Note: the PDK is modified. The flow below ran on ASAP7 with modified .lib files, in which the cells' delays, pin capacitances and power were randomly rescaled. The results are therefore not those of the original ASAP7. The other PDK files (.lef, .gds, wire RC) are unchanged.

[src/rtl/truth_table_sweeper_if.sv]
// Bus between the truth-table sweeper and its controller / experiment circuit.
// The master side drives start, golden table and the experiment output f.
interface truth_table_sweeper_if;
  logic        start_i;
  logic [15:0] expected_i;
  logic        f_i;
  logic [3:0]  n_o;
  logic        busy_o;
  logic        done_o;
  logic        pass_o;
  logic [15:0] table_o;
  logic [4:0]  mismatch_cnt_o;

  modport master (
    output start_i, expected_i, f_i,
    input  n_o, busy_o, done_o, pass_o, table_o, mismatch_cnt_o
  );

  modport slave (
    input  start_i, expected_i, f_i,
    output n_o, busy_o, done_o, pass_o, table_o, mismatch_cnt_o
  );
endinterface

[src/rtl/truth_table_sweeper.sv]
// Steps a 4-bit vector 0..15 with DWELL clocks per value, captures f and compares to a golden table.
// Optional: SWEEP_STOP_ON_FAIL_EN ends the sweep at the first mismatching vector.
module truth_table_sweeper #(
  parameter int unsigned DWELL = 10
) (
  input  logic                  clk,
  input  logic                  rst,
  truth_table_sweeper_if.slave  sw_if
);

  localparam int unsigned NW    = 4;
  localparam int unsigned TW    = 16;
  localparam int unsigned MW    = 5;
  localparam int unsigned CNT_W = (DWELL > 1) ? $clog2(DWELL) : 1;
  localparam logic [CNT_W-1:0] CNT_LAST = CNT_W'(DWELL - 1);

  typedef enum logic [1:0] {
    ST_IDLE   = 2'd0,
    ST_SWEEP  = 2'd1,
    ST_FINISH = 2'd2
  } state_e;

  state_e           state_q, state_d;
  logic [CNT_W-1:0] cnt_q,   cnt_d;
  logic [NW-1:0]    n_q,     n_d;
  logic             busy_q,  busy_d;
  logic             done_q,  done_d;
  logic             pass_q,  pass_d;
  logic [TW-1:0]    table_q, table_d;
  logic [MW-1:0]    mis_q,   mis_d;
  logic [TW-1:0]    exp_q,   exp_d;
  logic             miss_c;

  always_ff @(posedge clk or posedge rst) begin
    if (rst) begin
      state_q <= ST_IDLE;
      cnt_q   <= '0;
      n_q     <= '0;
      busy_q  <= 1'b0;
      done_q  <= 1'b0;
      pass_q  <= 1'b0;
      table_q <= '0;
      mis_q   <= '0;
      exp_q   <= '0;
    end else begin
      state_q <= state_d;
      cnt_q   <= cnt_d;
      n_q     <= n_d;
      busy_q  <= busy_d;
      done_q  <= done_d;
      pass_q  <= pass_d;
      table_q <= table_d;
      mis_q   <= mis_d;
      exp_q   <= exp_d;
    end
  end

  assign miss_c = (sw_if.f_i != exp_q[n_q]);

  always_comb begin
    state_d = state_q;
    cnt_d   = cnt_q;
    n_d     = n_q;
    busy_d  = busy_q;
    done_d  = 1'b0;
    pass_d  = pass_q;
    table_d = table_q;
    mis_d   = mis_q;
    exp_d   = exp_q;

    unique case (state_q)
      ST_IDLE: begin
        if (sw_if.start_i) begin
          exp_d   = sw_if.expected_i;
          n_d     = '0;
          table_d = '0;
          mis_d   = '0;
          cnt_d   = '0;
          busy_d  = 1'b1;
          state_d = ST_SWEEP;
        end
      end

      ST_SWEEP: begin
        if (cnt_q == CNT_LAST) begin
          // Sample on the last dwell clock; n only moves on this boundary.
          cnt_d          = '0;
          table_d[n_q]   = sw_if.f_i;
          if (miss_c) mis_d = mis_q + MW'(1);
`ifdef SWEEP_STOP_ON_FAIL_EN
          if (miss_c || (n_q == NW'(15))) state_d = ST_FINISH;
          else                            n_d     = n_q + NW'(1);
`else
          if (n_q == NW'(15)) state_d = ST_FINISH;
          else                n_d     = n_q + NW'(1);
`endif
        end else begin
          cnt_d = cnt_q + CNT_W'(1);
        end
      end

      ST_FINISH: begin
        done_d  = 1'b1;
        pass_d  = (mis_q == '0);
        n_d     = '0;
        busy_d  = 1'b0;
        state_d = ST_IDLE;
      end

      default: state_d = ST_IDLE;
    endcase
  end

  assign sw_if.n_o            = n_q;
  assign sw_if.busy_o         = busy_q;
  assign sw_if.done_o         = done_q;
  assign sw_if.pass_o         = pass_q;
  assign sw_if.table_o        = table_q;
  assign sw_if.mismatch_cnt_o = mis_q;

endmodule
[src/flat_wrapper.sv]
// flat-port wrapper written by rule: the top's interface ports become plain ports
module truth_table_sweeper_flat 
#(
  parameter int unsigned DWELL = 10
)
  (clk, rst, sw_if_start_i, sw_if_expected_i, sw_if_f_i, sw_if_n_o, sw_if_busy_o, sw_if_done_o, sw_if_pass_o, sw_if_table_o, sw_if_mismatch_cnt_o);
  truth_table_sweeper_if sw_if_i ();
  input  logic clk;
  input  logic rst;
  input wire logic [$bits(sw_if_i.start_i)-1:0] sw_if_start_i;
  input wire logic [$bits(sw_if_i.expected_i)-1:0] sw_if_expected_i;
  input wire logic [$bits(sw_if_i.f_i)-1:0] sw_if_f_i;
  output wire logic [$bits(sw_if_i.n_o)-1:0] sw_if_n_o;
  output wire logic [$bits(sw_if_i.busy_o)-1:0] sw_if_busy_o;
  output wire logic [$bits(sw_if_i.done_o)-1:0] sw_if_done_o;
  output wire logic [$bits(sw_if_i.pass_o)-1:0] sw_if_pass_o;
  output wire logic [$bits(sw_if_i.table_o)-1:0] sw_if_table_o;
  output wire logic [$bits(sw_if_i.mismatch_cnt_o)-1:0] sw_if_mismatch_cnt_o;
  assign sw_if_i.start_i = sw_if_start_i;
  assign sw_if_i.expected_i = sw_if_expected_i;
  assign sw_if_i.f_i = sw_if_f_i;
  assign sw_if_n_o = sw_if_i.n_o;
  assign sw_if_busy_o = sw_if_i.busy_o;
  assign sw_if_done_o = sw_if_i.done_o;
  assign sw_if_pass_o = sw_if_i.pass_o;
  assign sw_if_table_o = sw_if_i.table_o;
  assign sw_if_mismatch_cnt_o = sw_if_i.mismatch_cnt_o;
  truth_table_sweeper #(.DWELL(DWELL)) u_core (.clk(clk), .rst(rst), .sw_if(sw_if_i));
endmodule
[config.mk]
export PLATFORM = asap7
export DESIGN_NAME = truth_table_sweeper_flat
export DESIGN_NICKNAME = d
export VERILOG_FILES = /design/src/rtl/truth_table_sweeper_if.sv /design/src/rtl/truth_table_sweeper.sv /design/src/flat_wrapper.sv
export SDC_FILE = /design/constraint.sdc
export NUM_CORES = 1
export LEC_CHECK = 0
export ABC_AREA = 1
export BC_NLDM_LIB_FILES = /design/modified/asap7sc7p5t_AO_RVT_FF_nldm_211120.lib /design/modified/asap7sc7p5t_INVBUF_RVT_FF_nldm_220122.lib /design/modified/asap7sc7p5t_OA_RVT_FF_nldm_211120.lib /design/modified/asap7sc7p5t_SIMPLE_RVT_FF_nldm_211120.lib /design/modified/asap7sc7p5t_SEQ_RVT_FF_nldm_220123.lib
export BUFFER_PORTS_ARGS = -buffer_cell BUFx2_ASAP7_75t_R
export CORE_MARGIN = 1
export CORE_UTILIZATION = 30
export CORNER = BC
export DETAILED_ROUTE_END_ITERATION = 10
export MAX_ROUTING_LAYER = M5
export PLACE_DENSITY = 0.56
export SYNTH_ARGS = -nofsm -noshare
export SYNTH_HDL_FRONTEND = slang
export SYNTH_SLANG_ARGS = --single-unit
export TNS_END_PERCENT = 10
[constraint.sdc]
# times in ps, capacitances in fF
create_clock -name clk -period 160 [get_ports clk]
set_input_delay 0 -clock clk [delete_from_list [all_inputs] [get_ports clk]]
set_output_delay 0 -clock clk [all_outputs]
set_load 5 [all_outputs]
[asap7_excerpts/config.mk]
# From asap7/config.mk (excerpt)
# A value set with ?= is a default, which the design's own settings replace.
export DONT_USE_CELLS          = *x1p*_ASAP7* *xp*_ASAP7*
export DONT_USE_CELLS          += SDF* ICG*
export IO_PLACER_H             ?= M4
export IO_PLACER_V             ?= M5
export MIN_ROUTING_LAYER       ?= M2
export MIN_CLK_ROUTING_LAYER   ?= M4
export MAX_ROUTING_LAYER       ?= M7
[asap7_excerpts/tech.lef]
# From asap7/lef/asap7_tech_1x_201209.lef (excerpt)
LAYER M2
  TYPE ROUTING ;
  DIRECTION HORIZONTAL ;
  WIDTH 0.018 ;
  PITCH 0.045 0.036 ;
END M2
LAYER M3
  TYPE ROUTING ;
  DIRECTION VERTICAL ;
  PITCH 0.036 ;
  WIDTH 0.018 ;
END M3
LAYER M4
  TYPE ROUTING ;
  DIRECTION HORIZONTAL ;
  PITCH 0.048 ;
  WIDTH 0.024 ;
END M4
LAYER M5
  TYPE ROUTING ;
  DIRECTION VERTICAL ;
  PITCH 0.048 ;
  WIDTH 0.024 ;
END M5
LAYER M6
  TYPE ROUTING ;
  DIRECTION HORIZONTAL ;
  PITCH 0.064 ;
  WIDTH 0.032 ;
END M6
LAYER M7
  TYPE ROUTING ;
  DIRECTION VERTICAL ;
  PITCH 0.064 ;
  WIDTH 0.032 ;
  TYPE ROUTING ;
  DIRECTION VERTICAL ;
END M7
# From asap7/lef/asap7sc7p5t_28_R_1x_220121a.lef (excerpt)
SITE asap7sc7p5t
  CLASS CORE ;
  SIZE 0.054 BY 0.270 ;
END asap7sc7p5t
[asap7_excerpts/setRC.tcl]
# From asap7/setRC.tcl (excerpt)
# Resistance in kohm and capacitance in fF, per um of wire. Final timing uses extracted values instead.
set_layer_rc -layer M2 -resistance 4.62311E-02 -capacitance 1.84542E-01
set_layer_rc -layer M3 -resistance 3.63251E-02 -capacitance 1.53955E-01
set_layer_rc -layer M4 -resistance 2.03083E-02 -capacitance 1.89434E-01
set_layer_rc -layer M5 -resistance 1.93005E-02 -capacitance 1.71593E-01
set_layer_rc -layer M6 -resistance 1.18619E-02 -capacitance 1.76146E-01
set_layer_rc -layer M7 -resistance 1.25311E-02 -capacitance 1.47030E-01
set_wire_rc -signal -resistance 3.23151E-02 -capacitance 1.73323E-01
set_wire_rc -clock -resistance 5.13971E-02 -capacitance 1.44549E-01
[asap7_excerpts/modified/cells.lib]
/* modified .lib: these are not the original PDK's values */
/* An excerpt, not the whole library; the values are the modified ones that the flow read. Cells:
   for some kinds of gate, the type with the most instances after synthesis of the first run. It
   also covers part of the worst setup path after layout of the first run. Delay tables are given
   for some arcs of that path, cut to the rows and columns near its slews and loads. Where several
   tables fit an arc's edges, the slowest sets its delay; tables that set no delay on this path are
   left out. The other tables are samples, cut to their first index points. All files have the units
   and conditions of the first. Other cells, attributes and tables are omitted. */
/* /design/modified/asap7sc7p5t_AO_RVT_FF_nldm_211120.lib (modified) */
library (asap7sc7p5t_AO_RVT_FF_nldm_211120) {
  delay_model : table_lookup;
  capacitive_load_unit (1,ff);
  leakage_power_unit : "1pW";
  time_unit : "1ps";
  voltage_unit : "1V";
  nom_voltage : 0.77;
  lu_table_template (delay_template_7x7_x1) {
    variable_1 : input_net_transition;
    variable_2 : total_output_net_capacitance;
  }
  power_lut_template (power_template_7x7_x1) {
    variable_1 : input_transition_time;
    variable_2 : total_output_net_capacitance;
  }
  cell (AO21x1_ASAP7_75t_R) {
    area : 0.08748;
    leakage_power () {
      value : 68.8927;
    }
    pin (Y) {
      direction : output;
      function : "(A1 * A2) + (B)";
      max_capacitance : 46.08;
      internal_power () {
        related_pin : "B";
        when : "(!A1 * !A2)";
        rise_power (power_template_7x7_x1) {
          index_1 ("5, 10");
          index_2 ("0.72, 1.44");
          values ( \
            "0.112107, 0.117381", \
            "0.106724, 0.111064" \
          );
        }
      }
    }
    pin (A1) {
      direction : input;
      capacitance : 0.458806;
    }
    pin (A2) {
      direction : input;
      capacitance : 0.469288;
    }
    pin (B) {
      direction : input;
      capacitance : 0.469503;
    }
  }
  cell (AOI21x1_ASAP7_75t_R) {
    area : 0.11664;
    pin (Y) {
      direction : output;
      function : "(!A1 * !B) + (!A2 * !B)";
      max_capacitance : 23.04;
      timing () {
        related_pin : "A1";
        timing_sense : negative_unate;
        timing_type : combinational;
        cell_fall (delay_template_7x7_x1) {
          index_1 ("20, 40");
          index_2 ("0.72, 1.44, 2.88");
          values ( \
            "6.71677, 8.17404, 10.5985", \
            "8.39811, 10.3147, 13.5205" \
          );
        }
      }
      timing () {
        related_pin : "B";
        timing_sense : negative_unate;
        timing_type : combinational;
        when : "(A1 * !A2)";
        cell_rise (delay_template_7x7_x1) {
          index_1 ("10, 20");
          index_2 ("0.36, 0.72");
          values ( \
            "5.63502, 6.33121", \
            "7.08183, 8.01101" \
          );
        }
      }
    }
    pin (A1) {
      direction : input;
      capacitance : 0.917445;
    }
    pin (A2) {
      direction : input;
      capacitance : 0.80643;
    }
    pin (B) {
      direction : input;
      capacitance : 0.918799;
    }
  }
  cell (AOI22x1_ASAP7_75t_R) {
    area : 0.1458;
    pin (Y) {
      direction : output;
      function : "(!A1 * !B1) + (!A1 * !B2) + (!A2 * !B1) + (!A2 * !B2)";
      max_capacitance : 46.08;
      timing () {
        related_pin : "B2";
        timing_sense : negative_unate;
        timing_type : combinational;
        when : "(!A1 * !A2 * B1)";
        cell_fall (delay_template_7x7_x1) {
          index_1 ("20, 40");
          index_2 ("0.72, 1.44");
          values ( \
            "7.85085, 9.13892", \
            "9.9148, 11.6086" \
          );
        }
      }
    }
    pin (A1) {
      direction : input;
      capacitance : 0.887193;
    }
    pin (A2) {
      direction : input;
      capacitance : 0.98787;
    }
    pin (B1) {
      direction : input;
      capacitance : 0.816361;
    }
    pin (B2) {
      direction : input;
      capacitance : 0.923934;
    }
  }
}
/* /design/modified/asap7sc7p5t_INVBUF_RVT_FF_nldm_220122.lib (modified) */
library (asap7sc7p5t_INVBUF_RVT_FF_nldm_211120) {
  lu_table_template (delay_template_7x7_x1) {
    variable_1 : input_net_transition;
    variable_2 : total_output_net_capacitance;
  }
  cell (BUFx2_ASAP7_75t_R) {
    area : 0.0729;
    leakage_power () {
      value : 118.291;
    }
    pin (Y) {
      direction : output;
      function : "A";
      max_capacitance : 92.16;
    }
    pin (A) {
      direction : input;
      capacitance : 0.41547;
    }
  }
  cell (BUFx6f_ASAP7_75t_R) {
    area : 0.1458;
    pin (Y) {
      direction : output;
      function : "A";
      max_capacitance : 184.32;
      timing () {
        related_pin : "A";
        timing_sense : positive_unate;
        timing_type : combinational;
        cell_fall (delay_template_7x7_x1) {
          index_1 ("10, 20, 40");
          index_2 ("5.76, 11.52");
          values ( \
            "8.99046, 10.647", \
            "10.8508, 12.477", \
            "13.554, 15.2556" \
          );
        }
      }
    }
    pin (A) {
      direction : input;
      capacitance : 0.959875;
    }
  }
  cell (INVx1_ASAP7_75t_R) {
    area : 0.04374;
    leakage_power () {
      value : 44.6842;
    }
    pin (Y) {
      direction : output;
      function : "!A";
      max_capacitance : 46.08;
      timing () {
        related_pin : "A";
        timing_sense : negative_unate;
        timing_type : combinational;
        cell_rise (delay_template_7x7_x1) {
          index_1 ("5, 10, 20");
          index_2 ("0.72, 1.44, 2.88");
          values ( \
            "4.99362, 6.89237, 10.6104", \
            "6.41468, 8.50924, 12.2106", \
            "8.42575, 11.208, 15.5921" \
          );
        }
      }
    }
    pin (A) {
      direction : input;
      capacitance : 0.560647;
    }
  }
}
/* /design/modified/asap7sc7p5t_OA_RVT_FF_nldm_211120.lib (modified) */
library (asap7sc7p5t_OA_RVT_FF_nldm_211120) {
  lu_table_template (delay_template_7x7_x1) {
    variable_1 : input_net_transition;
    variable_2 : total_output_net_capacitance;
  }
  cell (OA21x2_ASAP7_75t_R) {
    area : 0.10206;
    leakage_power () {
      value : 162.198;
    }
    pin (Y) {
      direction : output;
      function : "(A1 * B) + (A2 * B)";
      max_capacitance : 92.16;
      timing () {
        related_pin : "A1";
        timing_sense : positive_unate;
        timing_type : combinational;
        cell_rise (delay_template_7x7_x1) {
          index_1 ("5, 10");
          index_2 ("1.44, 2.88, 5.76");
          values ( \
            "15.4645, 17.9666, 22.2526", \
            "16.9095, 19.4122, 23.6948" \
          );
        }
      }
    }
    pin (A1) {
      direction : input;
      capacitance : 0.587439;
    }
    pin (A2) {
      direction : input;
      capacitance : 0.616065;
    }
    pin (B) {
      direction : input;
      capacitance : 0.604505;
    }
  }
}
/* /design/modified/asap7sc7p5t_SIMPLE_RVT_FF_nldm_211120.lib (modified) */
library (asap7sc7p5t_SIMPLE_RVT_FF_nldm_250407) {
  lu_table_template (delay_template_7x7) {
    variable_1 : input_net_transition;
    variable_2 : total_output_net_capacitance;
  }
  power_lut_template (power_template_7x7) {
    variable_1 : input_transition_time;
    variable_2 : total_output_net_capacitance;
  }
  cell (AND3x1_ASAP7_75t_R) {
    area : 0.08748;
    cell_leakage_power : 107.685;
    leakage_power () {
      value : 107.685;
    }
    pin (Y) {
      direction : output;
      function : "(A * B * C)";
      max_capacitance : 46.08;
      timing () {
        related_pin : "A";
        timing_sense : positive_unate;
        timing_type : combinational;
        cell_rise (delay_template_7x7) {
          index_1 ("5, 10, 20");
          index_2 ("0.72, 1.44, 2.88");
          values ( \
            "14.7516, 17.1492, 21.2431", \
            "15.9277, 18.3119, 22.3994", \
            "18.2589, 20.6556, 24.756" \
          );
        }
      }
    }
    pin (A) {
      direction : input;
      capacitance : 0.58799;
    }
    pin (B) {
      direction : input;
      capacitance : 0.551202;
    }
    pin (C) {
      direction : input;
      capacitance : 0.580875;
    }
  }
  cell (NAND2x1_ASAP7_75t_R) {
    area : 0.08748;
    cell_leakage_power : 60.6089;
    leakage_power () {
      value : 60.6089;
    }
    pin (Y) {
      direction : output;
      function : "(!A) + (!B)";
      max_capacitance : 46.08;
    }
    pin (A) {
      direction : input;
      capacitance : 1.01424;
    }
    pin (B) {
      direction : input;
      capacitance : 1.01572;
    }
  }
  cell (NAND3x1_ASAP7_75t_R) {
    area : 0.16038;
    pin (Y) {
      direction : output;
      function : "(!A) + (!B) + (!C)";
      max_capacitance : 46.08;
      timing () {
        related_pin : "A";
        timing_sense : negative_unate;
        timing_type : combinational;
        cell_rise (delay_template_7x7) {
          index_1 ("10, 20");
          index_2 ("2.88, 5.76, 11.52");
          values ( \
            "13.5747, 20.7359, 34.6968", \
            "16.5705, 23.7503, 37.761" \
          );
        }
      }
    }
    pin (A) {
      direction : input;
      capacitance : 1.33544;
    }
    pin (B) {
      direction : input;
      capacitance : 1.29904;
    }
    pin (C) {
      direction : input;
      capacitance : 1.25341;
    }
  }
  cell (NOR2x1_ASAP7_75t_R) {
    area : 0.08748;
    cell_leakage_power : 42.2031;
    leakage_power () {
      value : 42.2031;
    }
    pin (Y) {
      direction : output;
      function : "(!A * !B)";
      max_capacitance : 46.08;
      timing () {
        related_pin : "A";
        timing_sense : negative_unate;
        timing_type : combinational;
        cell_fall (delay_template_7x7) {
          index_1 ("5, 10");
          index_2 ("1.44, 2.88, 5.76");
          values ( \
            "6.82571, 9.51163, 14.7794", \
            "8.01575, 10.7177, 16.0076" \
          );
        }
      }
      internal_power () {
        related_pin : "B";
        rise_power (power_template_7x7) {
          index_1 ("5, 10, 20");
          index_2 ("0.72, 1.44, 2.88");
          values ( \
            "0.541983, 0.554508, 0.564582", \
            "0.528057, 0.538444, 0.552133", \
            "0.525596, 0.530866, 0.539596" \
          );
        }
      }
    }
    pin (A) {
      direction : input;
      capacitance : 0.91513;
    }
    pin (B) {
      direction : input;
      capacitance : 0.92752;
    }
  }
  cell (OR4x1_ASAP7_75t_R) {
    area : 0.10206;
    cell_leakage_power : 62.144;
    leakage_power () {
      value : 62.144;
    }
    pin (Y) {
      direction : output;
      function : "(A) + (B) + (C) + (D)";
      max_capacitance : 46.08;
      timing () {
        related_pin : "A";
        timing_sense : positive_unate;
        timing_type : combinational;
        cell_rise (delay_template_7x7) {
          index_1 ("5, 10");
          index_2 ("0.72, 1.44, 2.88");
          values ( \
            "6.24284, 7.53182, 9.9492", \
            "7.13484, 8.42537, 10.8498" \
          );
        }
      }
    }
    pin (A) {
      direction : input;
      capacitance : 0.604376;
    }
    pin (B) {
      direction : input;
      capacitance : 0.564553;
    }
    pin (C) {
      direction : input;
      capacitance : 0.563347;
    }
    pin (D) {
      direction : input;
      capacitance : 0.580008;
    }
  }
  cell (TIEHIx1_ASAP7_75t_R) {
    area : 0.04374;
    cell_leakage_power : 1.48754;
    leakage_power () {
      value : 1.48754;
    }
    pin (H) {
      direction : output;
      function : "1";
    }
  }
  cell (XOR2x2_ASAP7_75t_R) {
    area : 0.16038;
    cell_leakage_power : 197.15;
    leakage_power () {
      value : 197.15;
    }
    pin (Y) {
      direction : output;
      function : "(A * !B) + (!A * B)";
      max_capacitance : 92.16;
      timing () {
        related_pin : "A";
        timing_sense : non_unate;
        timing_type : combinational;
        cell_rise (delay_template_7x7) {
          index_1 ("5, 10");
          index_2 ("1.44, 2.88");
          values ( \
            "25.818, 28.7075", \
            "27.458, 30.3521" \
          );
        }
      }
    }
    pin (A) {
      direction : input;
      capacitance : 1.04562;
    }
    pin (B) {
      direction : input;
      capacitance : 1.13583;
    }
  }
}
/* /design/modified/asap7sc7p5t_SEQ_RVT_FF_nldm_220123.lib (modified) */
library (asap7sc7p5t_SEQ_RVT_FF_nldm_220123) {
  lu_table_template (delay_template_7x7) {
    variable_1 : input_net_transition;
    variable_2 : total_output_net_capacitance;
  }
  power_lut_template (passive_power_template_7x1) {
    variable_1 : input_transition_time;
  }
  cell (DFFASRHQNx1_ASAP7_75t_R) {
    area : 0.37908;
    leakage_power () {
      value : 333.674;
    }
    pin (QN) {
      direction : output;
      function : "IQN";
      max_capacitance : 46.08;
      timing () {
        related_pin : "CLK";
        timing_sense : non_unate;
        timing_type : rising_edge;
        cell_fall (delay_template_7x7) {
          index_1 ("10, 20");
          index_2 ("1.44, 2.88, 5.76, 11.52");
          values ( \
            "32.323, 37.1868, 44.6022, 56.5643", \
            "34.4759, 39.3463, 46.7621, 58.7221" \
          );
        }
      }
    }
    pin (CLK) {
      direction : input;
      capacitance : 0.382396;
      internal_power () {
        when : "(!D * !RESETN * !SETN * !QN)";
        rise_power (passive_power_template_7x1) {
          index_1 ("5, 10");
          values ( \
            "0.404745, 0.398889" \
          );
        }
      }
    }
    pin (D) {
      direction : input;
      capacitance : 0.473806;
    }
    pin (RESETN) {
      direction : input;
      capacitance : 0.610211;
    }
    pin (SETN) {
      direction : input;
      capacitance : 0.88499;
    }
    ff (IQN,IQNN) {
      clear : "!SETN";
      clocked_on : "CLK";
      next_state : "!D";
      preset : "!RESETN";
    }
  }
}
Results with the modified .lib:
After elaboration in Yosys (flattened, before gate mapping)
Cells that the tools add are included.
{ "op_classes": {"reduce_logical": 13, "order_cmp": 2, "n_mux": 25, "mul": 0, "shifts": 0, "n_eq_ne": 10, "bitwise_logic": 0, "addsub": 3, "div_mod_pow": 0} }
{ "op_table": {"columns": ["op", "n"], "rows": [
  ["two-way mux 16 bit", 2],
  ["one-hot mux 16 bit (2 select lines)", 1],
  ["bitwise mux 16 bit", 1],
  ["two-way mux 4 bit", 4],
  ["two-way mux 5 bit", 3],
  ["one-hot mux 4 bit (3 select lines)", 1],
  ["one-hot mux 5 bit (2 select lines)", 1],
  ["adder 4 x 1 -> 4 bit, second input constant", 2],
  ["== test 4 bit, second input constant", 2],
  ["one-hot mux 4 bit (2 select lines)", 1],
  ["AND reduction 4 bit", 2],
  ["two-way mux 2 bit", 3],
  ["inequality test 2 x 1 -> 1 bit, second input constant", 3],
  ["AND reduction 2 bit", 3],
  ["AND reduction 3 bit", 2],
  ["adder 5 x 1 -> 5 bit, second input constant", 1],
  ["zero test 5 bit", 1],
  ["< comparator 4 x 5 -> 1 bit, second input constant", 1],
  ["binary-select mux 1 bit (select 4 bit)", 1],
  ["demux 1 bit (select 4 bit)", 1],
  ["greater-or-equal comparator 4 x 1 -> 1 bit, second input constant", 1],
  ["two-way mux 1 bit", 4],
  ["inequality test 2 bit, second input constant", 2],
  ["one-hot mux 2 bit (2 select lines)", 1],
  ["8 further kinds", 9]
]} }
{ "totals": {"n_memories": 0, "output_inout_bits": 28, "romBits": 0, "reg_bits": 50, "latchBits": 0, "in_bits": 20, "elab_cells": 62, "mem_bits_rw": 0} }

Logic depth before layout (Yosys ltp)
Gate-level depths: netlist of the first run.
{ "depth": {"word_depth": 7, "ltp_mapped": 10, "mapped_depth_nobuf": 9} }

Worst setup path after synthesis of the first run
No wires, ideal clock.
{ "synth_timing": {"path_type": "register -> register", "startpoint": "reg u_core.state_q[0]", "endpoint": "reg u_core.table_q[10], in the netlist u_core.sw_if.table_o[10]", "stages_incl_launch_ff": 9, "slack_ps": 25.9, "setup_ps": 11.2, "t_arrival_ps": 122.9, "required_ps": 148.8, "path_buffers": 1, "period_less_slack_ps": 134.1, "cell_sequence": "DFFASRHQNx1 -> INVx4 -> OA21x2 -> INVx3 -> NOR2x2 -> INVx4 -> NOR2x2 -> BUFx3 -> AO22x2"} }
{ "synth_between": {"elab_chain_cells": 3, "word_cells_on_any_way": 7, "cone_classes": "3 x eq/ne; 1 x mux; 3 x reduce/logical"} }
{ "synth_lines": {"columns": ["item", "line", "source"], "rows": [
  ["from (decl)", "truth_table_sweeper.sv:23", "state_e state_q, state_d;"],
  ["from (signal assigned)", "truth_table_sweeper.sv:46", "state_q <= state_d;"],
  ["== test 2 x 1 -> 1 bit / zero test 2 bit (equally long branches)", "truth_table_sweeper.sv:71", "unique case (state_q)"],
  ["inequality test 2 x 1 -> 1 bit (no source line) (tied with other cells)", null, null],
  ["AND reduction 3 bit (no source line)", null, null],
  ["to (signal assigned)", "truth_table_sweeper.sv:52", "table_q <= table_d;"],
  ["to (decl)", "truth_table_sweeper.sv:29", "logic [TW-1:0] table_q, table_d;"]
]} }
Several ways; a longest one is shown, not always the timed one.
A chain may end at the register's enable or synchronous reset.

Final worst setup path of the first run
{ "layout_timing": {"startpoint": "reg u_core.n_q[0], in the netlist u_core.sw_if.n_o[0]", "endpoint": "reg u_core.mis_q[4], in the netlist u_core.sw_if.mismatch_cnt_o[4]"} }
{ "layout_between": {"elab_chain_cells": 5} }
{ "layout_lines": {"columns": ["item", "line", "source"], "rows": [
  ["from (decl)", "truth_table_sweeper.sv:25", "logic [NW-1:0] n_q, n_d;"],
  ["from (signal assigned)", "truth_table_sweeper.sv:48", "n_q <= n_d;"],
  ["binary-select mux 1 bit (select 4 bit)", "truth_table_sweeper.sv:58", "assign miss_c = (sw_if.f_i != exp_q[n_q]);"],
  ["two-way mux 1 bit (not written as such)", "truth_table_sweeper.sv:58", null],
  ["inequality test 1 bit", "truth_table_sweeper.sv:58", null],
  ["inequality test 2 x 1 -> 1 bit (no source line)", null, null],
  ["AND reduction 4 bit (no source line)", null, null],
  ["to (signal assigned)", "truth_table_sweeper.sv:53", "mis_q <= mis_d;"],
  ["to (decl)", "truth_table_sweeper.sv:30", "logic [MW-1:0] mis_q, mis_d;"]
]} }
No other way between the ends. The select of a mux whose other input is x is not followed.

Cells and area after synthesis of the first run, for the excerpt's cell types
{ "synth_cells_by_type": {"columns": ["lib_cell", "n", "total_area_um2"], "rows": [
  ["INVx1", 64, 2.799],
  ["DFFASRHQNx1", 50, 18.954],
  ["NOR2x1", 41, 3.587],
  ["AO21x1", 33, 2.887],
  ["NAND2x1", 20, 1.750],
  ["AOI21x1", 19, 2.216],
  ["BUFx2", 13, 0.948],
  ["OA21x2", 7, 0.714],
  ["AOI22x1", 6, 0.875],
  ["AND3x1", 5, 0.437],
  ["OR4x1", 3, 0.306],
  ["XOR2x2", 2, 0.321],
  ["BUFx6f", 2, 0.292],
  ["NAND3x1", 1, 0.160],
  ["TIEHIx1", 1, 0.044],
  ["types not in the excerpt (20)", 55, 6.838],
  ["all cells", 322, 43.128]
]} }

Cell delays on the worst setup path of the routed design of the first run
Loads are pin plus wire capacitance. Wire resistance can move a delay away from a plain table lookup.
{ "layout_path_start": {"path_type": "register -> register", "launch_clock_arrival_ps": 24.1} }
{ "layout_path_arcs": {"columns": ["lib_cell", "arc", "edge_in_out", "input_wire_delay_ps", "input_slew_ps", "output_load_fF", "cell_delay_ps"], "rows": [
  ["DFFASRHQNx1", "CLK->QN", "rise->fall", 0.0, 10.7, 3.57, 39.0],
  ["BUFx6f", "A->Y", "fall->fall", 0.2, 24.1, 11.24, 12.7],
  ["NOR2x1", "B->Y", "fall->rise", 0.6, 8.6, 7.65, 19.3],
  ["AOI22x1", "B2->Y", "rise->fall", 0.8, 38.4, 1.04, 10.5],
  ["AOI21x1", "A1->Y", "fall->rise", 0.1, 13.2, 0.90, 6.3],
  ["NOR2x1", "A->Y", "rise->fall", 0.0, 9.2, 3.68, 11.6],
  ["NAND3x1", "A->Y", "fall->rise", 0.9, 18.6, 5.05, 21.3],
  ["AOI21x1", "A1->Y", "rise->fall", 0.6, 36.9, 1.11, 9.1],
  ["AOI21x1", "B->Y", "fall->rise", 0.1, 10.9, 0.66, 6.3]
]} }
{ "layout_path_end": {"t_arrival_ps": 163.6, "required_ps": 173.4, "slack_ps": 9.8} }

Results with the modified .lib:
==> results of run 1 <==
placed cells by master, fill, tap and decap left out, types with 3 or more instances in the layout:
cell         Yosys  final
BUFx4            0      5
NOR3x1           4      4
NOR2x1          41     41
TIEHIx1          1     50
AO22x2          10     10
BUFx2           13    100
AND2x2           3      3
NOR2x2           6      6
DFFASRHQNx1     50     50
AND3x1           5      5
NAND2x1         20     20
OAI21x1          5      5
OR4x1            3      3
AO21x1          33     33
AO32x1           6      6
INVx2            3      3
OA21x2           7      7
INVx1           64     64
BUFx3            5      6
AOI22x1          6      6
AOI21x1         19     19
worst max path at each step:
stage | slack (ps) | depth (start not counted) | startpoint | endpoint
after floorplan | 26 | 8 | u_core.state_q[0] | u_core.sw_if.table_o[10]
after global placement | 15 | 8 | u_core.sw_if.n_o[0] | u_core.sw_if.mismatch_cnt_o[4]
after detailed placement | 12 | 8 | u_core.sw_if.n_o[0] | u_core.sw_if.mismatch_cnt_o[4]
after CTS | 10 | 8 | u_core.sw_if.n_o[0] | u_core.sw_if.mismatch_cnt_o[4]
after global routing | 3 | 8 | u_core.sw_if.n_o[0] | u_core.sw_if.mismatch_cnt_o[3]
final | 10 | 8 | u_core.sw_if.n_o[0] | u_core.sw_if.mismatch_cnt_o[4]
tightest hold or removal path, cell delays in order:
cell and delay [ps]:
BUFx2 6, BUFx2 7, BUFx2 7, INVx1 4, BUFx3 18
cell type report:
class | count | share of cell area (%)
flip-flops and latches | 50 | 34.7
multi-input cells | 178 | 34.5
repair buffers | 106 | 14.6
inverters | 72 | 6.35
well taps | 88 | 4.69
tie cells | 50 | 4.00
clock buffers | 7 | 1.20
power by group through the flow:
stage / sequential [uW] / combinational (uW) / clock, uW
finish: 878 / 1500 / 221
global route: 889 / 1590 / 239
CTS: 880 / 1510 / 227
detailed placement: 889 / 1380 / 0
global placement: 890 / 1370 / 0
floorplan: 859 / 1230 / 0
metrics by stage:
stage	power (uW)	util [%]	instances
finish	2600	38.6	551
global route	2710	38.6	551
CTS	2610	38.6	551
detailed placement	2270	35.5	493
global placement	2270	35.5	493
floorplan	2090	-	371
flip-flops by register name (all words and copies together) (netlist names):
name / count
u_core.cnt_q: 4
u_core.exp_q: 16
u_core.state_q: 2
u_core.sw_if.busy_o: 1
u_core.sw_if.done_o: 1
u_core.sw_if.mismatch_cnt_o: 5
u_core.sw_if.n_o: 4
u_core.sw_if.pass_o: 1
u_core.sw_if.table_o: 16
cells by family (layout without fill, tap and decap cells):
kind of cell	after synthesis	count (layout)
AO/OA/AOI/OAI	91	91
XOR/XNOR	2	2
other	1	50
AND/OR/NAND/NOR	85	85
flip-flops	50	50
buffers and inverters	93	185
metal layers:
layer	track usage (%)	share of wire (%)	vias up	wire, um
M1	-	-	1246	-
M2	13.0	43	1627	352
M3	10.7	48	111	398
M4	1.82	6.5	21	53
M5	1.04	1.9	0	16
M6	-	0	0	0
M7	-	0	-	0
what timing repair did:
action,CTS,global route
setup buffers,0,0
hold buffers,51,0
hold endpoints to repair,70,0
==> results.md, run 1 <==
- Critical path arrival: 164 ps
- Die area: 196 sq um
- Fin area: 54.7 sq um
- Register area share after synthesis: 43.9%
- Die Height: 14.0 um
- Worst-Margin Slew: 75.6 ps
- Dpl hpwl: 606 um
- DRT Pass-1 Iters: 4
- CTS tree: done
- Detailed Route Iter0 Violations: 65
- Final setup TNS: 0 ps
- Hold Slack: 0.447 ps
- Lkg Pwr: 0.0315 uW
- Setup Crit Path Kind: reg2reg
- CTS Buf Count: 5
- Post-route clock period utilization: 93.9%
- Unrepaired setup endpoints after global routing: false
- Leading area contributor after synthesis: DFFASRHQNx1
- Detail Route Antenna Nets: 0
- GRT overflow: 0
- Largest family of logic cells by synthesized area: compound AO/OA/AOI/OAI gates
- Crit path cell chain: BUFx6f, NOR2x1, AOI22x1, AOI21x1, NOR2x1, NAND3x1, AOI21x1, AOI21x1
- Tmin final: 150 ps
- Worst path max stage delay: 39 ps
- Status: complete, no violations
- Final nets: 483
- Flop-to-flop setup slack: 10 ps
- Die width: 14.0 um
- Synth area leaders: DFFASRHQNx1, NOR2x1, AO21x1
- Power density over the cells: 47500 mW/mm^2
- Filler instances: 735
- Sequential share of power: 33.8%
- Cell area after synthesis: 43.1 sq um
- Count leader, synth: INVx1
- Max Slew Vio Count: 0
- Slowest cell on the critical path: DFFASRHQNx1
- Clock share of power: 8.5%
- Hold WC Path Type: in2async
- Register-to-Register Path Depth: 8
- Worst setup EP type: flip-flop
- Worst path bufs/invs: 1
- CP max FO: 8
- Synthesized instance count: 322
- Share of cells above drive strength 1: 32.8%
- GR Util All Layers: 7.11%
- Delay-heaviest family, CP: simple AND/OR/NAND/NOR gates
- Clock tree root driver cell: BUFx4
- Floorplan core area: 142 sq um
- Worst vdd ir: 8.55 mV
- Fraction of the mapped netlist area in simple logic gates: 19.2%
- Register Area: 19.0 sq um
- # rows: 44
- Remaining DRCs: 0
- Final wirelength: 821 um
- GP Congestion: 0.557
- Setup-failing EPs final: 0
- Port Buffers: 47
- Slew margin rel.: 76.4%
- Area of the multi-input gates: 18.9 sq um
- Clk Latency, worst-skew pair: 24 ps
- Top cell type's share of synthesized area: 43.9%
- CP Launch Type: flip-flop
- Vias per std cell: 5.45
- H-tree depth: 2
- Vias in the first global route: 2955
- # Max-Cap Violations: 0
- Critical path's most frequent cell: AOI21x1
- Adder-Cell Fraction of Synth Area: 0%
- Worst Path Required: 173 ps
- Drt wl/cell: 1.49 um
- Worst-path clk slew: 11 ps
- Initial Util: 30.4%
- Seq cells post-synth: 50
- Post-synth top cells: INVx1, DFFASRHQNx1, NOR2x1, AO21x1, NAND2x1
- Compound-Gate Fraction of Synth Area: 23.8%
- Synthesized area per cell: 0.134 sq um
- Clk_skew: 1.47 ps
- Antenna Cells: 0
- R2r startpoint: u_core.sw_if.n_o[0]
- Place WS: 11.6 ps
- Area post-placement: 50.3 sq um
- Post-synthesis async set-or-reset flop share: 100%
- Area growth syn-to-layout: 26.7%
- Yosys warns: 1
- Largest net degree at the start of global routing: 51
- Ports: 48
- Number of distinct library cells after synthesis: 35
- Fmax: 6660 MHz
- Internal power: 1550 uW
- Post-cts resize count: 0
- Final Hold Vio Count: 0
- Via count: 3005
- Clk sinks: 50
- Final WS setup: 9.79 ps
- Top FF cell, synth: DFFASRHQNx1
- Clock Tree Buf Depth: 2
- Sw Share: 40.4%
- XOR/XNOR share of the synthesized area: 0.744%
- Worst flop-to-flop path endpoint: u_core.sw_if.mismatch_cnt_o[4]
- First-pass GRT wire length: 1380 um
- Logic gate share of total power: 57.6%
- Psw: 1050 uW
(Power assumes the default switching activity.)
==> run 2: changes to the inputs <==
- BUFFER_PORTS_ARGS: -buffer_cell BUFx2_ASAP7_75t_R -> -buffer_cell BUFx4_ASAP7_75t_R
Results with the modified .lib:
==> run 2 against run 1 <==
Effect of this change:
- the run now ends with hold timing unresolved
- total power increased by 3.2%
- clock skew increased by 0.29 ps
- sequential share of layout area fell by 0.99 points
- critical path type unchanged
- critical endpoint is now u_core.sw_if.mismatch_cnt_o[3]
==> results.md, run 2 (synthesis gave the netlist of run 1 again) <==
- Status: finished, violations left (was complete, no violations)
- Failing checks: hold timing
- # rows: 44 (unchanged)
- DRT Pass-1 Iters: 3 (was 4)
- Port Buffers: 47 (unchanged)
- Power density over the cells: 47600 mW/mm^2 (was 47500 mW/mm^2)
- Top Usage Layer GRT: M2 (unchanged)
- CP Launch Type: flip-flop (unchanged)
- Die width: 14.0 um (unchanged)
- Final setup TNS: 0 ps (unchanged)
- Worst flop-to-flop path endpoint: u_core.sw_if.mismatch_cnt_o[3] (was u_core.sw_if.mismatch_cnt_o[4])
- Vias in the first global route: 3049 (was 2955)
- Clk sinks: 50 (unchanged)
- Clk_skew: 1.76 ps (was 1.47 ps)
- Worst vdd ir: 8.82 mV (was 8.55 mV)
- CP max FO: 8 (unchanged)
- Detailed Route Iter0 Violations: 77 (was 65)
- Hold Slack: -1.86 ps (was 0.447 ps)
- Clk Latency, worst-skew pair: 25 ps (was 24 ps)
- Fmax: 6970 MHz (was 6660 MHz)
- Clock tree root driver cell: BUFx4 (unchanged)
- Setup-failing EPs final: 0 (unchanged)
- Share of cells above drive strength 1: 33.3% (was 32.8%)
- Area growth syn-to-layout: 30.5% (was 26.7%)
- Max Slew Vio Count: 0 (unchanged)
- Ports: 48 (unchanged)
- Post-route clock period utilization: 89.7% (was 93.9%)
- Clock Tree Buf Depth: 2 (unchanged)
- Filler instances: 789 (was 735)
- Final WS setup: 16.5 ps (was 9.79 ps)
- # Max-Cap Violations: 0 (unchanged)
- Die Height: 14.0 um (unchanged)
- Most frequent cells in the layout: INVx1, BUFx4, BUFx2 (was BUFx2, INVx1, DFFASRHQNx1, TIEHIx1, NOR2x1)
- R2r startpoint: u_core.sw_if.n_o[0] (unchanged)
- Floorplan core area: 142 sq um (unchanged)
- Unrepaired setup endpoints after global routing: false (unchanged)
- H-tree depth: 2 (unchanged)
- Commonest non-fill, non-tap cell in the layout: INVx1 (was BUFx2)
- Initial Util: 30.4% (unchanged)
- GRT overflow: 0 (unchanged)
- Place WS: 17.8 ps (was 11.6 ps)
- Final core utilization: 39.7% (was 38.6%)
- Register-to-Register Path Depth: 8 (unchanged)
- Tmin final: 144 ps (was 150 ps)
- GP Congestion: 0.568 (was 0.557)
- GR Util All Layers: 7.13% (was 7.11%)
- Final Hold Vio Count: 7 (was 0)
- Via count: 3050 (was 3005)
- First-pass GRT wire length: 1380 um (about the same)
- Die area: 196 sq um (unchanged)
- Vias per std cell: 5.51 (was 5.45)
- Hold WC Path Type: in2async (unchanged)
- Worst-Margin Slew: 69.5 ps (was 75.6 ps)
- Antenna Cells: 0 (unchanged)
- Hold_buf cts: 50 (was 51)
- M3 Use GR: 11.0% (was 10.7%)
- Drt wl/cell: 1.50 um (was 1.49 um)
- Post-cts resize count: 0 (unchanged)
- Detail Route Antenna Nets: 0 (unchanged)
- Lkg Pwr: 0.0339 uW (was 0.0315 uW)
- Worst-path clk slew: 11 ps (about the same)
- Setup Crit Path Kind: reg2reg (unchanged)
- Postcts setup bufs: 0 (unchanged)
- Final nets: 485 (was 483)
- Tot Pwr: 2680 uW (was 2600 uW)
- Dpl hpwl: 615 um (was 606 um)
- Worst setup EP type: flip-flop (unchanged)
- Remaining DRCs: 0 (unchanged)
- CTS Buf Count: 5 (unchanged)
- Largest net degree at the start of global routing: 51 (unchanged)
- Flop-to-flop setup slack: 16 ps (was 10 ps)
- Final wirelength: 829 um (was 821 um)
- M2 usage: 13.0% (about the same)
- Critical path arrival: 157 ps (was 164 ps)
- GR Util M4: 1.63% (was 1.82%)
- Slew margin rel.: 78.3% (was 76.4%)
- Worst Path Required: 174 ps (was 173 ps)
- CTS tree: done (unchanged)
run 2: cell types whose count changed in the layout (fill, tap and decap cells not counted):
cell and delta:
BUFx2 -49, BUFx4 +47, BUFx3 +4, BUFx4f +1, BUFx6f -1, INVx2 +1
run 2: worst max-delay path by stage:
stage	to	slack (ps)	start	cells after the start
floorplan	u_core.sw_if.table_o[10]	26	u_core.state_q[0]	8
global placement	u_core.sw_if.mismatch_cnt_o[4]	21	u_core.sw_if.n_o[0]	8
detailed placement	u_core.sw_if.mismatch_cnt_o[4]	18	u_core.sw_if.n_o[0]	8
CTS	u_core.sw_if.mismatch_cnt_o[4]	17	u_core.sw_if.n_o[0]	8
global route	u_core.sw_if.mismatch_cnt_o[1]	9	u_core.sw_if.n_o[0]	8
finish	u_core.sw_if.mismatch_cnt_o[3]	16	u_core.sw_if.n_o[0]	8
run 2: power by group:
group | internal (uW) | leakage [uW] | switching (uW)
registers | 764 | 0.00950 | 111
logic | 741 | 0.0237 | 826
clock network | 114 | 0.000740 | 123
total | 1620 | 0.0339 | 1060
run 2: per-stage QoR:
stage | cells | area [sq um]
2_1_floorplan | 371 | 45.3
3_3_place_gp | 496 | 51.9
3_5_place_dp | 496 | 51.9
4_1_cts | 554 | 56.3
5_1_grt | 554 | 56.3
6_report | 554 | 56.3
run 2: layer usage:
metal / routed length [um] / part of all wire (%)
M2: 366 / 44
M3: 398 / 48
M4: 49 / 5.9
M5: 15 / 1.8
M6: 0 / 0
M7: 0 / 0
run 2: layout make-up:
class                           instances  area (sq um)  area share [%]
Sequential cell                        50          19.0            33.7
Multi-Input combinational cell        178          18.9            33.5
Timing Repair Buffer                  108          9.46            16.8
Inverter                               72          3.47            6.17
Tie cell                               50          2.19            3.89
Tap cell                               88          2.57            4.56
Clock buffer                            7         0.700            1.24
Clock inverter                          1        0.0583           0.104
run 2: critical path, cell delays in order (launching register included):
cell and delay (ps):
DFFASRHQNx1 29, BUFx3 14, NOR2x1 21, AOI22x1 11, AOI21x1 6, NOR2x1 12
NAND3x1 21, AOI21x1 9, AOI21x1 6
==> run 3: changes to the inputs <==
- ABC_AREA: 1 -> 0
Results with the modified .lib:
==> run 3 against run 2 <==
Effect of this change:
- wire length is 1.6% lower
- core utilization is 0.65 points higher
- sequential share of layout area is 1.0 points higher
- largest cell class unchanged
- synthesized cell count is 6.2% lower
- total power is 70% lower
- critical path type unchanged
- the run ends with hold timing, setup timing unresolved
- global-route usage is 0.082 points lower
- die area is 3.8% lower
- synthesized area is 4.5% lower
- sequential power is 50% lower
- clock skew is 0.41 ps higher
- final cell count is 4.3% lower
==> results.md, run 3 <==
- Status: finished, violations left (unchanged)
- Failing checks: hold timing, setup timing (was hold timing)
- Max Slew Vio Count: 0 (unchanged)
- Final wirelength: 816 um (was 829 um)
- Worst-Margin Slew: 65.4 ps (was 69.5 ps)
- Remaining DRCs: 0 (unchanged)
- Post-route clock period utilization: 109% (was 89.7%)
- # rows: 43 (was 44)
- Hold Slack: -0.662 ps (was -1.86 ps)
- Lkg Pwr: 0.0429 uW (was 0.0339 uW)
- Worst Path Required: 174 ps (about the same)
- CP max FO: 8 (unchanged)
- Logic gate share of total power: 17.6% (was 58.5%)
- Most frequent cells in the layout: BUFx4, DFFASRHQNx1, TIEHIx1 (was INVx1, BUFx4, BUFx2)
- Synthesized instance count: 302 (was 322)
- Sequential share of power: 54.1% (was 32.6%)
- Seq cells post-synth: 50 (unchanged)
- Detail Route Antenna Nets: 0 (unchanged)
- Worst-path clk slew: 12 ps (was 11 ps)
- Top cell type's share of synthesized area: 46.0% (was 43.9%)
- Post-synth top cells: DFFASRHQNx1, NAND2x1, INVx1, BUFx2, AO21x1 (was INVx1, DFFASRHQNx1, NOR2x1, AO21x1, NAND2x1)
- Setup-failing EPs final: 5 (was 0)
- Ports: 48 (unchanged)
- CTS Buf Count: 5 (unchanged)
- Internal power: 623 uW (was 1620 uW)
- GP Congestion: 0.589 (was 0.568)
- Register area share after synthesis: 46.0% (was 43.9%)
- Share of cells above drive strength 1: 40.8% (was 33.3%)
- # Max-Cap Violations: 0 (unchanged)
- Power density over the cells: 14900 mW/mm^2 (was 47600 mW/mm^2)
- Via count: 3080 (was 3050)
- GR Util All Layers: 7.05% (was 7.13%)
- Count leader, synth: DFFASRHQNx1 (was INVx1)
- Leading area contributor after synthesis: DFFASRHQNx1 (unchanged)
- Final WS setup: -13.9 ps (was 16.5 ps)
- Number of distinct library cells after synthesis: 35 (unchanged)
- Clock Tree Buf Depth: 2 (unchanged)
- Clk sinks: 50 (unchanged)
- Clk_skew: 2.17 ps (was 1.76 ps)
- CTS tree: done (unchanged)
- Hold WC Path Type: in2async (unchanged)
- DR WL M4: 38 um (was 49 um)
- Die area: 188 sq um (was 196 sq um)
- Cell area after synthesis: 41.2 sq um (was 43.1 sq um)
- H-tree depth: 2 (unchanged)
- Clk Latency, worst-skew pair: 25 ps (about the same)
- Synthesized area per cell: 0.136 sq um (was 0.134 sq um)
- First-pass GRT wire length: 1360 um (was 1380 um)
- Psw: 190 uW (was 1060 uW)
- Dpl hpwl: 607 um (was 615 um)
- Slew margin rel.: 79.6% (was 78.3%)
- Synth area leaders: DFFASRHQNx1, NAND2x1, AO21x1 (was DFFASRHQNx1, NOR2x1, AO21x1)
- GRT overflow: 0 (unchanged)
- CP Launch Type: flip-flop (unchanged)
- Clock share of power: 28.3% (was 8.9%)
- Vias per std cell: 5.81 (was 5.51)
- Sw Share: 23.3% (was 39.6%)
- Tmin final: 174 ps (was 144 ps)
- Die width: 13.7 um (was 14.0 um)
- Floorplan core area: 135 sq um (was 142 sq um)
- Die Height: 13.7 um (was 14.0 um)
- Final Hold Vio Count: 3 (was 7)
- Top FF cell, synth: DFFASRHQNx1 (unchanged)
- Critical path arrival: 188 ps (was 157 ps)
- Commonest non-fill, non-tap cell in the layout: BUFx4 (was INVx1)
- Post-synthesis async set-or-reset flop share: 100% (unchanged)
- Yosys warns: 1 (unchanged)
- Final setup TNS: -61.1 ps (was 0 ps)
- Routed length on M2: 354 um (was 366 um)
- Detailed Route Iter0 Violations: 52 (was 77)
- Place WS: -12.7 ps (was 17.8 ps)
- Clock tree root driver cell: BUFx4 (unchanged)
- Antenna Cells: 0 (unchanged)
- Initial Util: 30.4% (about the same)
- Fmax: 5750 MHz (was 6970 MHz)
- Unrepaired setup endpoints after global routing: true (was false)
- Vias in the first global route: 2854 (was 3049)
- DRT Pass-1 Iters: 3 (unchanged)
- Drt wl/cell: 1.54 um (was 1.50 um)
- Area growth syn-to-layout: 32.6% (was 30.5%)
- Largest net degree at the start of global routing: 51 (unchanged)
- WL M3: 405 um (was 398 um)
- Worst vdd ir: 4.58 mV (was 8.82 mV)
- Setup Crit Path Kind: reg2reg (unchanged)
- Final nets: 463 (was 485)
- Port Buffers: 47 (unchanged)
- Worst setup EP type: flip-flop (unchanged)
- Tot Pwr: 813 uW (was 2680 uW)
run 3: cell types whose count changed after synthesis, moves of 9 or more:
cell	delta
AO32x1	+11
BUFx2	+17
AO22x2	-9
NAND2x1	+21
AOI21x1	-17
INVx1	-30
OA21x2	+12
NOR2x1	-33
AND2x2	+13
run 3: path summary, 6_finish.rpt:
path	startpoint	to	slack, ps	cells past startpoint
max	u_core.sw_if.n_o[0]	u_core.sw_if.mismatch_cnt_o[2]	-14	8
min	rst	u_core.exp_q[2]	-0.7	4
max reg2reg	u_core.sw_if.n_o[0]	u_core.sw_if.mismatch_cnt_o[2]	-14	8
min reg2reg	u_core.cnt_q[0]	u_core.cnt_q[0]	30	1
max in group asynchronous	rst	u_core.cnt_q[0]	142	4
min in group clk	sw_if_start_i	u_core.sw_if.n_o[3]	0.9	3
run 3: critical path, cell delays in order (launching register included):
cell         delay, ps
DFFASRHQNx1         33
BUFx6f              10
NAND2x1              5
OA211x2             25
OR4x1               16
XOR2x2              26
AO221x2             20
AND4x1              19
AO21x1               8
run 3: per-stage QoR:
stage                     instances  utilization [%]  instance area, sq um
after floorplan                 351                -                  43.3
after global placement          486             37.8                  51.2
after detailed placement        486             37.8                  51.2
after CTS                       530             40.3                  54.6
after global routing            530             40.3                  54.6
final                           530             40.3                  54.6
run 3: cell families (layout without fill, tap and decap cells):
logic type	count (synthesis)	in the layout	synth area share, %
flops	50	50	46.0
simple gates	97	97	21.4
other cells	1	50	0.106
buf+inv	72	165	10.8
xor+xnor	5	5	1.98
compound gates	77	77	19.7
run 3: cell type report:
type	count	area, sq um
Inverter	38	1.75
Clock inverter	1	0.0729
Sequential cell	50	19.0
Multi-Input combinational cell	179	17.8
Tie cell	50	2.19
Tap cell	86	2.51
Timing Repair Buffer	119	10.7
Clock buffer	7	0.656
Fill cell	704	80.8
run 3: repair_timing:
item | in CTS | in global routing
hold buffers | 33 | 0
hold endpoints to repair | 66 | 0
setup endpoints to repair | 5 | 5
pin swaps | 6 | 2
setup buffers | 3 | 0
resized for setup | 1 | 0
run 3: power by group through the flow:
stage	Sequential [uW]	Clock, uW	Combinational (uW)
after global placement	449	0	124
after floorplan	449	0	75.3
after global routing	441	246	150
final	440	230	143
after detailed placement	449	0	124
after CTS	441	236	143
run 3: metal layers:
layer | up-vias | share of wire (%) | track usage [%]
M6 | 0 | 0 | -
M1 | 1222 | - | -
M4 | 27 | 4.7 | 1.69
M5 | 0 | 2.2 | 1.30
M2 | 1718 | 43 | 12.3
M7 | - | 0 | -
M3 | 113 | 50 | 11.0
